## config.mk

```make
export PLATFORM = asap7
export DESIGN_NAME = fuel_score_tracker_flat
export DESIGN_NICKNAME = d
export VERILOG_FILES = /design/src/rtl/fuel_score_tracker_if.sv /design/src/rtl/fuel_score_tracker.sv /design/src/flat_wrapper.sv
export SDC_FILE = /design/constraint.sdc
export NUM_CORES = 1
export LEC_CHECK = 0
export BUFFER_PORTS_ARGS = -buffer_cell BUFx4_ASAP7_75t_R
export CAP_MARGIN = 20
export CELL_PAD_IN_SITES_DETAIL_PLACEMENT = 1
export CELL_PAD_IN_SITES_GLOBAL_PLACEMENT = 1
export CORE_MARGIN = 1
export CORE_UTILIZATION = 46
export CORNER = WC
export CTS_BUF_LIST = BUFx16f_ASAP7_75t_R
export DETAILED_ROUTE_END_ITERATION = 16
export PLACE_DENSITY_LB_ADDON = 0.05
export SLEW_MARGIN = 5
export SYNTH_ARGS = -nofsm -noshare
export SYNTH_HDL_FRONTEND = slang
export SYNTH_SLANG_ARGS = --single-unit
```

## constraint.sdc

```tcl
# times in ps, capacitances in fF
create_clock -name clk -period 810 [get_ports clk]
set_input_delay 162 -clock clk [delete_from_list [all_inputs] [get_ports clk]]
set_output_delay 162 -clock clk [all_outputs]
set_load 3 [all_outputs]
```

## src/rtl/fuel_score_tracker_if.sv

```systemverilog
// Bus bundle for fuel_score_tracker: game-controller inputs and tracker outputs.
interface fuel_score_tracker_if;
  logic        startOfFrame;
  logic        one_sec;
  logic        idle_request;
  logic [1:0]  speed;
  logic        addFuel;
  logic        addScore;
  logic        speedResetN;
  logic [6:0]  fuel;
  logic [13:0] score;
  logic [11:0] distance;
  logic        fuelLow;
  logic        GameOver;
  logic        GameWon;

  modport master (
    output startOfFrame, one_sec, idle_request, speed,
    output addFuel, addScore, speedResetN,
    input  fuel, score, distance, fuelLow, GameOver, GameWon
  );

  modport slave (
    input  startOfFrame, one_sec, idle_request, speed,
    input  addFuel, addScore, speedResetN,
    output fuel, score, distance, fuelLow, GameOver, GameWon
  );
endinterface

```

## src/rtl/fuel_score_tracker.sv

```systemverilog
// Fuel / score / distance tracker for a driving game. Counters are live only
// in S_RUN; the game ends on empty fuel (takes priority) or on reaching
// WIN_DIST, and everything freezes until reset.
module fuel_score_tracker #(
  parameter int unsigned FUEL_MAX      = 100,
  parameter int unsigned FUEL_BONUS    = 20,
  parameter int unsigned CRASH_PENALTY = 10,
  parameter int unsigned SCORE_STEP    = 50,
  parameter int unsigned WIN_DIST      = 3000
) (
  input  logic                 clk,
  input  logic                 reset,
  fuel_score_tracker_if.slave  bus
);

  typedef enum logic [1:0] {
    S_IDLE = 2'd0,
    S_RUN  = 2'd1,
    S_OVER = 2'd2,
    S_WON  = 2'd3
  } state_t;

  localparam logic        [6:0]  FUEL_MAX_L = 7'(FUEL_MAX);
  localparam logic signed [8:0]  FUEL_MAX_S = 9'(FUEL_MAX);
  localparam logic signed [8:0]  BONUS_S    = 9'(FUEL_BONUS);
  localparam logic signed [8:0]  PENALTY_S  = 9'(CRASH_PENALTY);
  localparam logic        [6:0]  LOW_THRESH = 7'(FUEL_MAX / 5);
  localparam logic        [13:0] SCORE_MAX  = 14'd9999;
  localparam logic        [14:0] STEP_L     = 15'(SCORE_STEP);
  localparam logic        [11:0] WIN_L      = 12'(WIN_DIST);

  state_t        state_q, state_d;
  logic [6:0]    fuel_q, fuel_d;
  logic [13:0]   score_q, score_d;
  logic [11:0]   dist_q, dist_d;
  logic          low_q, low_d;
  logic          over_q, over_d;
  logic          won_q, won_d;

  logic          add_fuel_prev_q;
  logic          add_score_prev_q;
  logic          speed_rst_prev_q;

  logic          refuel_ev;
  logic          score_ev;
  logic          crash_ev;
  logic          burn_ev;
  logic signed [8:0] fuel_sum;
  logic [6:0]    fuel_clamped;
  logic [14:0]   score_sum;
  logic [13:0]   score_sat;
  logic [12:0]   dist_sum;
  logic [11:0]   dist_sat;

  // Edge registers follow the inputs in every state so entering S_RUN never sees a stale edge.
  always_ff @(posedge clk) begin
    if (reset) begin
      add_fuel_prev_q  <= 1'b0;
      add_score_prev_q <= 1'b0;
      speed_rst_prev_q <= 1'b1;
    end else begin
      add_fuel_prev_q  <= bus.addFuel;
      add_score_prev_q <= bus.addScore;
      speed_rst_prev_q <= bus.speedResetN;
    end
  end

  // Event detection and saturating arithmetic for the running game.
  always_comb begin
    refuel_ev = bus.addFuel & ~add_fuel_prev_q;
    score_ev  = bus.addScore & ~add_score_prev_q;
    crash_ev  = ~bus.speedResetN & speed_rst_prev_q;
    burn_ev   = bus.one_sec & (bus.speed != 2'd0);

    // Fuel adjustments are summed signed first so a crash plus burn can go
    // below zero and a refuel above capacity before the single clamp.
    fuel_sum = $signed({2'b00, fuel_q});
    if (refuel_ev) fuel_sum = fuel_sum + BONUS_S;
    if (crash_ev)  fuel_sum = fuel_sum - PENALTY_S;
    if (burn_ev)   fuel_sum = fuel_sum - 9'sd1;

    if (fuel_sum < 9'sd0) begin
      fuel_clamped = '0;
    end else if (fuel_sum > FUEL_MAX_S) begin
      fuel_clamped = FUEL_MAX_L;
    end else begin
      fuel_clamped = fuel_sum[6:0];
    end

    score_sum = {1'b0, score_q} + STEP_L;
    if (score_sum >= {1'b0, SCORE_MAX}) begin
      score_sat = SCORE_MAX;
    end else begin
      score_sat = score_sum[13:0];
    end

    dist_sum = {1'b0, dist_q} + {11'b0, bus.speed};
    if (dist_sum >= {1'b0, WIN_L}) begin
      dist_sat = WIN_L;
    end else begin
      dist_sat = dist_sum[11:0];
    end
  end

  // Next-state and next-output logic; flags are derived from the next state
  // so GameOver/GameWon rise on the same edge the state changes.
  always_comb begin
    state_d = state_q;
    fuel_d  = fuel_q;
    score_d = score_q;
    dist_d  = dist_q;

    unique case (state_q)
      S_IDLE: begin
        fuel_d  = FUEL_MAX_L;
        score_d = '0;
        dist_d  = '0;
        if (!bus.idle_request) state_d = S_RUN;
      end
      S_RUN: begin
        // The exit cycle holds all counters; empty fuel wins over a tie.
        if (fuel_q == '0) begin
          state_d = S_OVER;
        end else if (dist_q == WIN_L) begin
          state_d = S_WON;
        end else begin
          fuel_d = fuel_clamped;
          if (score_ev)         score_d = score_sat;
          if (bus.startOfFrame) dist_d  = dist_sat;
        end
      end
      S_OVER, S_WON: begin
        state_d = state_q;
      end
      default: begin
        state_d = S_IDLE;
      end
    endcase

    low_d  = (fuel_d <= LOW_THRESH);
    over_d = (state_d == S_OVER);
    won_d  = (state_d == S_WON);
  end

  // State and output registers.
  always_ff @(posedge clk) begin
    if (reset) begin
      state_q <= S_IDLE;
      fuel_q  <= FUEL_MAX_L;
      score_q <= '0;
      dist_q  <= '0;
      low_q   <= 1'b0;
      over_q  <= 1'b0;
      won_q   <= 1'b0;
    end else begin
      state_q <= state_d;
      fuel_q  <= fuel_d;
      score_q <= score_d;
      dist_q  <= dist_d;
      low_q   <= low_d;
      over_q  <= over_d;
      won_q   <= won_d;
    end
  end

  assign bus.fuel     = fuel_q;
  assign bus.score    = score_q;
  assign bus.distance = dist_q;
  assign bus.fuelLow  = low_q;
  assign bus.GameOver = over_q;
  assign bus.GameWon  = won_q;

endmodule

```

## src/flat_wrapper.sv

```systemverilog
// flat-port wrapper written by rule: the top's interface ports become plain ports
module fuel_score_tracker_flat 
#(
  parameter int unsigned FUEL_MAX      = 100,
  parameter int unsigned FUEL_BONUS    = 20,
  parameter int unsigned CRASH_PENALTY = 10,
  parameter int unsigned SCORE_STEP    = 50,
  parameter int unsigned WIN_DIST      = 3000
)
  (clk, reset, bus_startOfFrame, bus_one_sec, bus_idle_request, bus_speed, bus_addFuel, bus_addScore, bus_speedResetN, bus_fuel, bus_score, bus_distance, bus_fuelLow, bus_GameOver, bus_GameWon);
  fuel_score_tracker_if bus_i ();
  input  logic clk;
  input  logic reset;
  input wire logic [$bits(bus_i.startOfFrame)-1:0] bus_startOfFrame;
  input wire logic [$bits(bus_i.one_sec)-1:0] bus_one_sec;
  input wire logic [$bits(bus_i.idle_request)-1:0] bus_idle_request;
  input wire logic [$bits(bus_i.speed)-1:0] bus_speed;
  input wire logic [$bits(bus_i.addFuel)-1:0] bus_addFuel;
  input wire logic [$bits(bus_i.addScore)-1:0] bus_addScore;
  input wire logic [$bits(bus_i.speedResetN)-1:0] bus_speedResetN;
  output wire logic [$bits(bus_i.fuel)-1:0] bus_fuel;
  output wire logic [$bits(bus_i.score)-1:0] bus_score;
  output wire logic [$bits(bus_i.distance)-1:0] bus_distance;
  output wire logic [$bits(bus_i.fuelLow)-1:0] bus_fuelLow;
  output wire logic [$bits(bus_i.GameOver)-1:0] bus_GameOver;
  output wire logic [$bits(bus_i.GameWon)-1:0] bus_GameWon;
  assign bus_i.startOfFrame = bus_startOfFrame;
  assign bus_i.one_sec = bus_one_sec;
  assign bus_i.idle_request = bus_idle_request;
  assign bus_i.speed = bus_speed;
  assign bus_i.addFuel = bus_addFuel;
  assign bus_i.addScore = bus_addScore;
  assign bus_i.speedResetN = bus_speedResetN;
  assign bus_fuel = bus_i.fuel;
  assign bus_score = bus_i.score;
  assign bus_distance = bus_i.distance;
  assign bus_fuelLow = bus_i.fuelLow;
  assign bus_GameOver = bus_i.GameOver;
  assign bus_GameWon = bus_i.GameWon;
  fuel_score_tracker #(.FUEL_MAX(FUEL_MAX), .FUEL_BONUS(FUEL_BONUS), .CRASH_PENALTY(CRASH_PENALTY), .SCORE_STEP(SCORE_STEP), .WIN_DIST(WIN_DIST)) u_core (.clk(clk), .reset(reset), .bus(bus_i));
endmodule
```

======== Word-level counts from Yosys, hierarchy flattened ========
Cells that the tools add are included.
word-level totals
  word-level logic and storage cells ...... 66
  register bits after elaboration ......... 41
  output and inout port bits .............. 36
  input bits .............................. 10
operators by class
  eq/ne operators ......................... 10
  reduce and logical (&&, ||, !) cells .... 7
  add/subtract/negate cells ............... 5
  bitwise gates (word level) .............. 7
  magnitude comparators ................... 5
  multiplexer cells ....................... 22
operators by type and width
  operator                                                             number
  2-to-1 mux 14 bit                                                    4
  2-to-1 mux 12 bit                                                    4
  2-to-1 mux 7 bit                                                     4
  one-hot mux 14 bit (2 select lines)                                  1
  2-to-1 mux 9 bit                                                     3
  one-hot mux 12 bit (2 select lines)                                  1
  adder 14 x 6 -> 15 bit, second input constant                        1
  greater-or-equal comparator 15 x 14 -> 1 bit, second input constant  1
  one-hot mux 7 bit (2 select lines)                                   1
  adder 12 x 2 -> 13 bit                                               1
  greater-or-equal comparator 13 x 12 -> 1 bit, second input constant  1
  equality test 12 bit, second input constant                          1
  > comparator 9 x 8 -> 1 bit, second input constant                   1
  less-than comparator 9 x 1 -> 1 bit, second input constant           1
  subtractor 9 x 2 -> 9 bit, second input constant                     1
  subtractor 9 x 5 -> 9 bit, second input constant                     1
  adder 7 x 5 -> 8 bit, second input constant                          1
  equality test 2 bit, second input constant                           4
  AND reduction 4 bit                                                  2
  <= comparator 7 x 5 -> 1 bit, second input constant                  1
  zero test 7 bit                                                      1
  2-to-1 mux 2 bit                                                     3
  inequality test 2 bit, second input constant                         3
  one-hot mux 2 bit (3 select lines)                                   1
  other kinds (7)                                                      13

======== Logic depth before layout (Yosys ltp) ========
Gate-level depths: netlist (run 1).
  depth after elaboration ................. 14
  depth in mapped cells ................... 14
  mapped depth without buffers ............ 13

======== Worst setup path before layout (run 1) ========
OpenSTA, ideal clock, no wires.
  path type ............................... input to register
  start ................................... in bus_addFuel
  end ..................................... reg u_core.low_q (netlist: u_core.bus.fuelLow)
  library setup time ...................... 28.2 ps
  arrival ................................. 615.6 ps
  cell stages on the path ................. 11
  path slack .............................. 166.2 ps
  path buffers ............................ 1
  path through ............................ NAND2x1 -> BUFx4f -> AOI22x1 -> OR3x1 -> NAND3x2 -> OA31x2 -> AND5x2 -> AO21x2 -> OA31x2 -> OA222x2 -> OA21x2
on the way
  longest elaborated chain between the ends .. 13
  elaborated cells between the ends (all ways) .. 14
  classes of those cells .................. 2 x add/sub; 3 x order compare; 8 x mux; 1 x bitwise
RTL lines
  item                                  RTL line                   source
  start, declared                       flat_wrapper.sv:18         input wire logic [$bits(bus_i.addFuel)-1:0] bus_addFuel;
  AND 1 bit *                           fuel_score_tracker.sv:70   refuel_ev = bus.addFuel & ~add_fuel_prev_q;
  2-to-1 mux 9 bit *                    fuel_score_tracker.sv:78   if (refuel_ev) fuel_sum = fuel_sum + BONUS_S;
  subtractor 9 x 5 -> 9 bit             fuel_score_tracker.sv:79   if (crash_ev) fuel_sum = fuel_sum - PENALTY_S;
  2-to-1 mux 9 bit *                    fuel_score_tracker.sv:79
  subtractor 9 x 2 -> 9 bit             fuel_score_tracker.sv:80   if (burn_ev) fuel_sum = fuel_sum - 9'sd1;
  2-to-1 mux 9 bit *                    fuel_score_tracker.sv:80
  > comparator 9 x 8 -> 1 bit           fuel_score_tracker.sv:84   end else if (fuel_sum > FUEL_MAX_S) begin
  2-to-1 mux 7 bit                      fuel_score_tracker.sv:84
  2-to-1 mux 7 bit *                    fuel_score_tracker.sv:82   if (fuel_sum < 9'sd0) begin
  2-to-1 mux 7 bit *                    fuel_score_tracker.sv:124  end else if (dist_q == WIN_L) begin
  2-to-1 mux 7 bit *                    fuel_score_tracker.sv:122  if (fuel_q == '0) begin
  one-hot mux 7 bit (2 select lines) *  fuel_score_tracker.sv:113  unique case (state_q)
  <= comparator 7 x 5 -> 1 bit *        fuel_score_tracker.sv:140  low_d = (fuel_d <= LOW_THRESH);
  end signal, assigned                  fuel_score_tracker.sv:160  low_q <= low_d;
  end, declared                         fuel_score_tracker.sv:36   logic low_q, low_d;
Every way passes the cells marked *; elsewhere a longest branch is shown, timed or not.
A chain may end at the register's enable or synchronous reset.

======== Worst setup path after layout (run 1) ========
Same ends and word-level chain as after synthesis.

==> reports/results.ini, run 1 <==
[timing]
final.period_utilization = 0.826
period_minus_slack_ps = 669
grt_setup_unrepaired = false
fmax_mhz = 1490
tns_ps = 0
clock_skew_ps = 3.74
slew_viol_final = 0
finalSetupViolations = 0
hold_violations = 0
slew_headroom = 0.396
tightest_slew_ps = 193

[hold_path]
hold_path.class = reg2reg

[die]
core-area_um2 = 96.1
start_util = 0.471
die_height_um = 11.9
rows = 36
io_pins = 46
die_x_um = 11.9
dieArea_um2 = 142

[global_routing]
grt-ovfl-total = 0
grt_pass1_wl_um = 1570
grt_max_degree = 26
grt.total_usage = 0.0862
grt_pass1_vias = 3374

[yosys]
yosys.area_share.adder = 0.00903
syn-cell-area_um2 = 45.2
synth_xor_area_frac = 0.0287
synth.distinct_cells = 48
synth_cells = 380
synth_area_leader_cell = DFFHQNx1
synth_comb_area_leader = compound AO/OA/AOI/OAI gates
synthSimpleGateAreaFrac = 0.287
ys.flop_type = DFFHQNx1
synth_top_cell_area_share = 0.265
yosys_warnings = 1
synth_area_leaders = DFFHQNx1, OA21x2, AO21x1
async_flop_share = 0
synth_compound_area_frac = 0.306
ys_ff_latch = 41
syn_avg_cell_area_um2 = 0.119
yosysSeqAreaShare = 0.265
synth_nets = 392

[clock_network]
cts_tree = built
clk_path_buf_depth = 2
ctsResizeCount = 0
htreeDepth = 2
clockRootBuffer = BUFx16f
cts_hold_buf = 0
clock_latency_ps = 57
cts_setup_buffers = 0
cts_buffers = 5
cts.reportedPaths.clkPinSlew_ps = 17
clock_sinks = 41

[routing]
routed-wl-m3_um = 462
num_vias = 3466
drc = 0
routed_wl_um = 971
drt_iter0_markers = 51
wire_per_inst_um = 2.01
wl_m4_um = 56
top_layer_used = M5
first_pass_iters = 4
drt-m2-wl_um = 416
via_per_inst = 7.18
drtAntennaViolNets = 0

[critical_path]
criticalPathCategory = in2reg
setup.worst_path.end_class = flop
path_max_fanout = 12
crit_arrival_ps = 706
crit_required_ps = 846
start_kind = primary input

[power_and_ir_drop]
peakVddDrop_mv = 1.43
power.density_nw_per_um2 = 2670
p_leak_nw = 730

[placed_design]
place_congestion = 0.536
detailed_place_hpwl_um = 735
portBuffers = 45

[run_status]
status = finished, final reports clean

[layout]
fin_util = 0.537
area_growth_pct = 14.1
final_nets = 422
diodes = 0
drive_above_1_share = 0.382

[job]
drv_cap = 0

## flip-flops by register name (all words and copies together) (netlist names)
signal and flops:
u_core.bus.GameOver 1, u_core.add_fuel_prev_q 1, u_core.bus.GameWon 1, u_core.bus.score 14, u_core.bus.fuel 7, u_core.add_score_prev_q 1, u_core.bus.fuelLow 1, u_core.state_q 2
u_core.speed_rst_prev_q 1, u_core.bus.distance 12
## logic make-up after synthesis
family	count (synthesis)
xor gates and xnor gates	8
adders and majority gates	2
buffers and inverters	78
and+or+nand+nor	131
AOI/OAI and AO/OA	120
DFF	41
## report_power, final
group	leakage (nW)	switching (mW)	total (mW)	internal, mW
logic	582	0.0156	0.0307	0.0145
registers	108	0.00189	0.0512	0.0492
clock network	39.6	0.0208	0.0556	0.0348
## synth_stat cells (all sizes together) (2+ instances only)
master	instances
AO21	32
FA	2
BUF	22
NAND3	4
AND4	3
OR3	27
OA31	3
OA22	2
AND3	11
DFFHQN	41
AOI21	5
NAND2	20
OR2	12
AOI22	5
XNOR2	8
INV	56
AOI211	3
OR5	3
AO221	8
AND2	18
NOR2	20
OR4	10
OA211	10
OA21	33
OAI21	14
NOR3	2
## path summary, 6_finish.rpt
kind | from | end | slack [ps] | depth (start not counted)
min | u_core.bus.score[0] | u_core.bus.score[0] | 109 | 2
max reg2reg | u_core.bus.fuel[2] | u_core.bus.fuelLow | 142 | 10
min reg2reg | u_core.bus.score[0] | u_core.bus.score[0] | 109 | 2
max | bus_addFuel | u_core.bus.fuelLow | 141 | 11
## worst max-delay path: stages
cell     delay [ps]
BUFx4            34
NAND2x1          53
OA21x2           57
OR5x1            90
NAND2x1          39
OA31x2           52
AND5x2           58
AO21x2           39
OA31x2           40
OA222x2          49
OA21x2           32
## routing by layer
layer,track usage,vias up
M7,0,-
M6,0,0
M5,0.0240,0
M4,0.0194,42
M3,0.171,153
M2,0.205,1909
M1,-,1362
## stage by stage
step / area [um^2] / worst slack [ps] / power [mW] / hold slack, ps / std cells
after floorplan: 45.2 / 166 / 0.0786 / 100 / 380
after global placement: 49.7 / 86.4 / 0.0829 / 105 / 475
after detailed placement: 49.7 / 79.6 / 0.0831 / 108 / 475
after CTS: 51.6 / 145 / 0.138 / 109 / 483
after global routing: 51.6 / 129 / 0.141 / 112 / 483
final: 51.6 / 141 / 0.137 / 109 / 483
## final cells by class
class / count / area, um^2
Clock buffer: 5 / 1.60
Tap cell: 72 / 2.10
Multi-Input combinational cell: 261 / 28.5
Inverter: 56 / 2.55
Sequential cell: 41 / 12.0
Clock inverter: 3 / 0.262
Fill cell: 711 / 44.5
Timing Repair Buffer: 45 / 4.59
## placed cells by master (no fill, tap or decap), drive strengths merged
master and n:
AO21 32, OA31 3, INV 59, NAND2 20, DFFHQN 41, AND5 1
AO221 8, AOI22 5, OA22 2, AO31 1, OR2 12, NOR3 2
AND4 3, AND2 18, XNOR2 8, OR3 27, OA211 10, OA21 33
OA222 1, NAND3 4, OR4 10, AO32 1, AOI211 3, OAI22 1
AO211 1, FA 2, OAI21 14, OR5 3, NOR2 20, AND3 11
BUF 50, AOI21 5
Note: power is estimated with default switching activity, not from simulation.
==> inputs of run 2 (changes only) <==
CORE_UTILIZATION = 41   (was 46)
clock period = 570 ps   (was 810 ps; I/O delays follow)
==> run 2 against run 1 <==
  * Clock skew fell by 0.28 ps
  * Final area rose by 12%
  * Global-route usage fell by 0.12 points
  * Hold slack got worse by 5.0 ps
  * The flow now finishes with violations (setup timing)
==> reports/results.ini, run 2 (same netlist as run 1, synthesis figures left out) <==
[timing]
clock_skew_ps = 3.45  ; -0.284 ps
hold_slack_ps = 104  ; -4.98 ps
hold_violations = 0  ; unchanged
grt_setup_unrepaired = true
final.period_utilization = 1.04
slew_headroom = 0.547  ; +0.151
tightest_slew_ps = 145  ; -48.4 ps
slew_viol_final = 0  ; unchanged
finalSetupViolations = 5  ; +5
tns_ps = -80.7  ; -80.7 ps
fin_ws_ps = -25.4  ; -166 ps
period_minus_slack_ps = 595
fmax_mhz = 1680

[placed_design]
dp.cells = 547  ; +15%
pre_cts_slack_ps = -72.8  ; -152 ps
placedInstanceArea_um2 = 55.3  ; +11%
detailed_place_hpwl_um = 829  ; +13%
place_congestion = 0.561  ; +4.6%
portBuffers = 45  ; unchanged

[routing]
wire_per_inst_um = 1.89  ; -6.1%
drt_iter0_markers = 71  ; +39%
routed_wl_um = 1050  ; +8.2%
drc = 0  ; unchanged
via_per_inst = 6.63  ; -7.6%
drtAntennaViolNets = 0  ; unchanged
num_vias = 3693  ; +6.5%
first_pass_iters = 3  ; -1

[layout]
area_growth_pct = 27.4
final-seq-area_um2 = 12.0  ; unchanged
diodes = 0  ; unchanged
most-common-layout-cells = BUFx2, INVx1, BUFx4, DFFHQNx1, OA21x2
fin_util = 0.538  ; +0.00128
fillerInstances = 801  ; +13%
largest_reg_flops = 14  ; unchanged
final_common_cell = BUFx2
final_nets = 492  ; +17%
drive_above_1_share = 0.486  ; +0.104
multi_input_area_um2 = 28.8  ; +1.1%
final_cell_area_um2 = 57.6  ; +12%
stdcell_count = 557  ; +15%

[critical_path]
r2r_cells = 10  ; unchanged
worst_r2r_endpoint = u_core.bus.fuelLow
max_stage_delay_ps = 104  ; +14 ps
crit_required_ps = 607  ; -239 ps
crit_arrival_ps = 632  ; -73 ps
crit_slowest_cell = DFFHQNx1
start_kind = flop
crit_chain = BUFx6f, OA21x2, OR5x1, NAND2x1, OA31x2, AND5x2, AO21x2, OA31x2, OA222x2, OA21x2
path_max_fanout = 6  ; -6
critPathCapture = u_core.bus.fuelLow
r2r_slack_ps = -25  ; -167 ps
worstSetupStartpoint = u_core.bus.fuel[2]
path_depth = 10  ; -1
criticalPathCategory = reg2reg
reg2reg_from = u_core.bus.fuel[2]
critPathBufInv = 1  ; unchanged
setup.worst_path.end_class = flop
cp_top_family = compound AO/OA/AOI/OAI gates

[clock_network]
clock_sinks = 41  ; unchanged
clockRootBuffer = BUFx16f
cts_tree = built
clock_latency_ps = 57  ; about the same
clk_path_buf_depth = 2  ; unchanged
cts_hold_buf = 0  ; unchanged
cts_buffers = 5  ; unchanged
cts.reportedPaths.clkPinSlew_ps = 16  ; about the same
htreeDepth = 2  ; unchanged

[die]
rows = 38  ; +5.6%
start_util = 0.423  ; -0.0479
dieArea_um2 = 156  ; +10%
core-area_um2 = 107  ; +11%
die_height_um = 12.5  ; +4.9%
die_x_um = 12.5  ; +4.9%
io_pins = 46  ; unchanged

[run_status]
status = complete, but fails checks
violations = setup timing

[global_routing]
grt_pass1_vias = 3693  ; +9.5%
grt_pass1_wl_um = 1700  ; +8.7%
grt-ovfl-total = 0  ; unchanged
grt.total_usage = 0.0851  ; -0.00116
grt_max_degree = 26  ; unchanged

[power_and_ir_drop]
power.density_nw_per_um2 = 3500  ; +31%
peakVddDrop_mv = 1.87  ; +31%
p_total_uw = 202  ; +47%
p_leak_nw = 859  ; +18%

[job]
drv_cap = 0  ; unchanged

[hold_path]
min_from = bus_addScore
hold_path.class = in2reg

-- run 2: power breakdown --
| part | internal [mW] | leakage, nW | switching, mW |
|---|---|---|---|
| clock network | 0.0489 | 38.5 | 0.0283 |
| registers | 0.0699 | 108 | 0.00167 |
| logic | 0.0266 | 712 | 0.0254 |
| total | 0.145 | 859 | 0.0554 |
-- run 2: layout make-up --
cell class              instances  area share
inverters                      56      0.0458
clock inverters                 3     0.00380
well taps                      76      0.0385
flip-flops and latches         41       0.208
repair buffers                115       0.175
multi-input cells             261       0.501
clock buffers                   5      0.0279
-- run 2: timing repair --
action	4_1_cts	5_1_grt
setup buffers	1	1
pin swaps	6	10
endpoints found under the hold margin	0	0
endpoints found under the setup margin	6	10
resized for setup	2	9
gates cloned	0	0
-- run 2: worst min-delay path by stage --
stage	endpoint	slack, ps	cells past startpoint
2_1_floorplan	u_core.bus.score[0]	100	2
3_5_place_dp	u_core.bus.score[7]	106	2
5_1_grt	u_core.add_score_prev_q	104	2
6_report	u_core.add_score_prev_q	104	2
4_1_cts	u_core.add_score_prev_q	104	2
3_3_place_gp	u_core.bus.score[7]	105	2
-- run 2: metal layers --
metal  vias up  GRT usage  wire length [um]
M7           -          0                 0
M3         132      0.172               509
M4          36     0.0199                53
M2        2023      0.199               456
M1        1502          -                 -
M6           0          0                 0
M5           0     0.0225                32
==> inputs of run 3 (changes only) <==
==> constraint.sdc (replaced) <==
# times in ps, capacitances in fF
create_clock -name clk -period 570 [get_ports clk]
set_input_delay 85.5 -clock clk [delete_from_list [all_inputs] [get_ports clk]]
set_output_delay 85.5 -clock clk [all_outputs]
set_load 3 [all_outputs]
==> run 3 against run 2 <==
  * Die area did not move
  * Clock skew fell by 0.18 ps
  * Via count rose by 2.0%
  * First-iteration DRC count rose by 23%
  * Clock power rose by 14%
  * Sequential share of layout area fell by 0.15 points
  * Worst setup slack got worse by 7.7 ps
  * Critical path type unchanged
  * Hold slack got worse by 29 ps
  * Global-route usage rose by 0.26 points
  * The run still ends with setup timing unresolved
  * Non-clock buffer count rose by 2
==> reports/results.ini, run 3 (same netlist as run 1, synthesis figures left out) <==
[routing]
drc = 0  ; unchanged
wl_m4_um = 79  ; +49%
wire_per_inst_um = 1.95  ; +3.2%
via_per_inst = 6.74  ; +1.7%
drtAntennaViolNets = 0  ; unchanged
num_vias = 3768  ; +2.0%
routed-wl-m3_um = 536  ; +5.3%
first_pass_iters = 4  ; +1
drt-m2-wl_um = 443  ; -2.9%
drt_iter0_markers = 87  ; +23%
top_layer_used = M5
routed_wl_um = 1090  ; +3.6%

[placed_design]
portBuffers = 45  ; unchanged
place_congestion = 0.552  ; -1.6%
detailed_place_hpwl_um = 854  ; +3.0%
pre_cts_slack_ps = -70.4  ; +2.40 ps

[clock_network]
clock_sinks = 41  ; unchanged
cts_buffers = 5  ; unchanged
clk_path_buf_depth = 2  ; unchanged
cts_tree = built
cts.reportedPaths.clkPinSlew_ps = 17  ; about the same
cts_hold_buf = 0  ; unchanged
htreeDepth = 2  ; unchanged
clock_latency_ps = 57  ; about the same
clockRootBuffer = BUFx16f

[timing]
fin_ws_ps = -33.2  ; -7.71 ps
clock_skew_ps = 3.27  ; -0.181 ps
fmax_mhz = 1660  ; -1.3%
hold_slack_ps = 75.8  ; -28.6 ps
tightest_slew_ps = 149  ; +3.56 ps
finalSetupViolations = 5  ; unchanged
slew_headroom = 0.536  ; -0.0111
slew_viol_final = 0  ; unchanged
period_minus_slack_ps = 603  ; +7.71 ps
grt_setup_unrepaired = true
final.period_utilization = 1.06  ; +0.0135
tns_ps = -135  ; -54.3 ps
hold_violations = 0  ; unchanged

[power_and_ir_drop]
peakVddDrop_mv = 1.99  ; +6.5%
p_leak_nw = 870  ; +1.3%
power.density_nw_per_um2 = 3660  ; +4.5%
p_total_uw = 212  ; +5.2%

[die]
io_pins = 46  ; unchanged
start_util = 0.423  ; unchanged
die_height_um = 12.5  ; unchanged
rows = 38  ; unchanged
core-area_um2 = 107  ; unchanged
dieArea_um2 = 156  ; unchanged
die_x_um = 12.5  ; unchanged

[global_routing]
grt_pass1_vias = 3785  ; +2.5%
grt_max_degree = 26  ; unchanged
grt-ovfl-total = 0  ; unchanged
grt.total_usage = 0.0877  ; +0.00261
grt_pass1_wl_um = 1760  ; +3.1%

[hold_path]
hold_path.class = in2reg

[critical_path]
start_kind = flop
path_max_fanout = 5  ; -1
crit_required_ps = 620  ; +13 ps
setup.worst_path.end_class = flop
criticalPathCategory = reg2reg
crit_arrival_ps = 653  ; +21 ps

[layout]
multi_input_area_um2 = 28.8  ; -0.15%
area_growth_pct = 28.3
final-seq-area_um2 = 12.0  ; unchanged
final_nets = 494  ; +0.41%
final_common_cell = BUFx2
fillerInstances = 798  ; -0.37%
largest_reg_flops = 14  ; unchanged
drive_above_1_share = 0.491  ; +0.00420
most-common-layout-cells = BUFx2, INVx1, BUFx4, DFFHQNx1, OA21x2
diodes = 0  ; unchanged

[job]
drv_cap = 0  ; unchanged

[run_status]
status = complete, but fails checks
violations = setup timing

-- run 3: changes by cell type in the layout (fill, tap and decap cells not counted), sizes merged --
cell,before,now
BUF,120,123
INV,59,58
-- run 3: timing repair --
action                                  CTS  global route
setup buffers                             3             2
endpoints found under the setup margin    6            10
pin swaps                                10            10
gates resized for setup                   3             4
-- run 3: worst max-delay path, stage by stage, from the launching register on --
cell and delay (ps):
DFFHQNx1 91, BUFx3 41, AND3x2 28, OA211x2 52, OR4x1 70, AND2x2 43
AO221x1 53, AND5x2 45, AO21x2 44, OR2x6 44, OA22x2 45, OA21x2 37
-- run 3: routing by layer --
layer	track usage	vias up
M1	-	1506
M2	0.198	2059
M3	0.182	169
M4	0.0246	34
M5	0.0189	0
M6	0	0
M7	0	-
-- run 3: path summary, 6_finish.rpt --
kind	to	slack, ps	cells after the start	startpoint
hold reg to reg	u_core.bus.distance[11]	109	2	u_core.bus.distance[10]
setup reg to reg	u_core.bus.fuelLow	-33	11	u_core.add_fuel_prev_q
hold / removal	u_core.add_score_prev_q	76	2	bus_addScore
setup / recovery	u_core.bus.fuelLow	-33	11	u_core.add_fuel_prev_q
-- run 3: layout make-up --
type	count	share of cell area
clock inverter	2	0.00302
sequential	41	0.206
multi-input combinational	261	0.497
tap	76	0.0382
clock buffer	6	0.0332
timing repair buffer	117	0.177
inverter	56	0.0453
-- run 3: per-stage QoR --
stage / instance area, um^2 / utilization / instances
CTS: 57.8 / 0.540 / 557
finish: 58.0 / 0.542 / 559
global route: 58.0 / 0.542 / 559
global placement: 55.2 / 0.517 / 546
detailed placement: 55.2 / 0.517 / 546
floorplan: 45.6 / - / 380
-- run 3: power breakdown --
group	internal [mW]	switching, mW
Clock	0.0580	0.0302
Sequential	0.0698	0.00163
Combinational	0.0263	0.0254
Total	0.154	0.0572
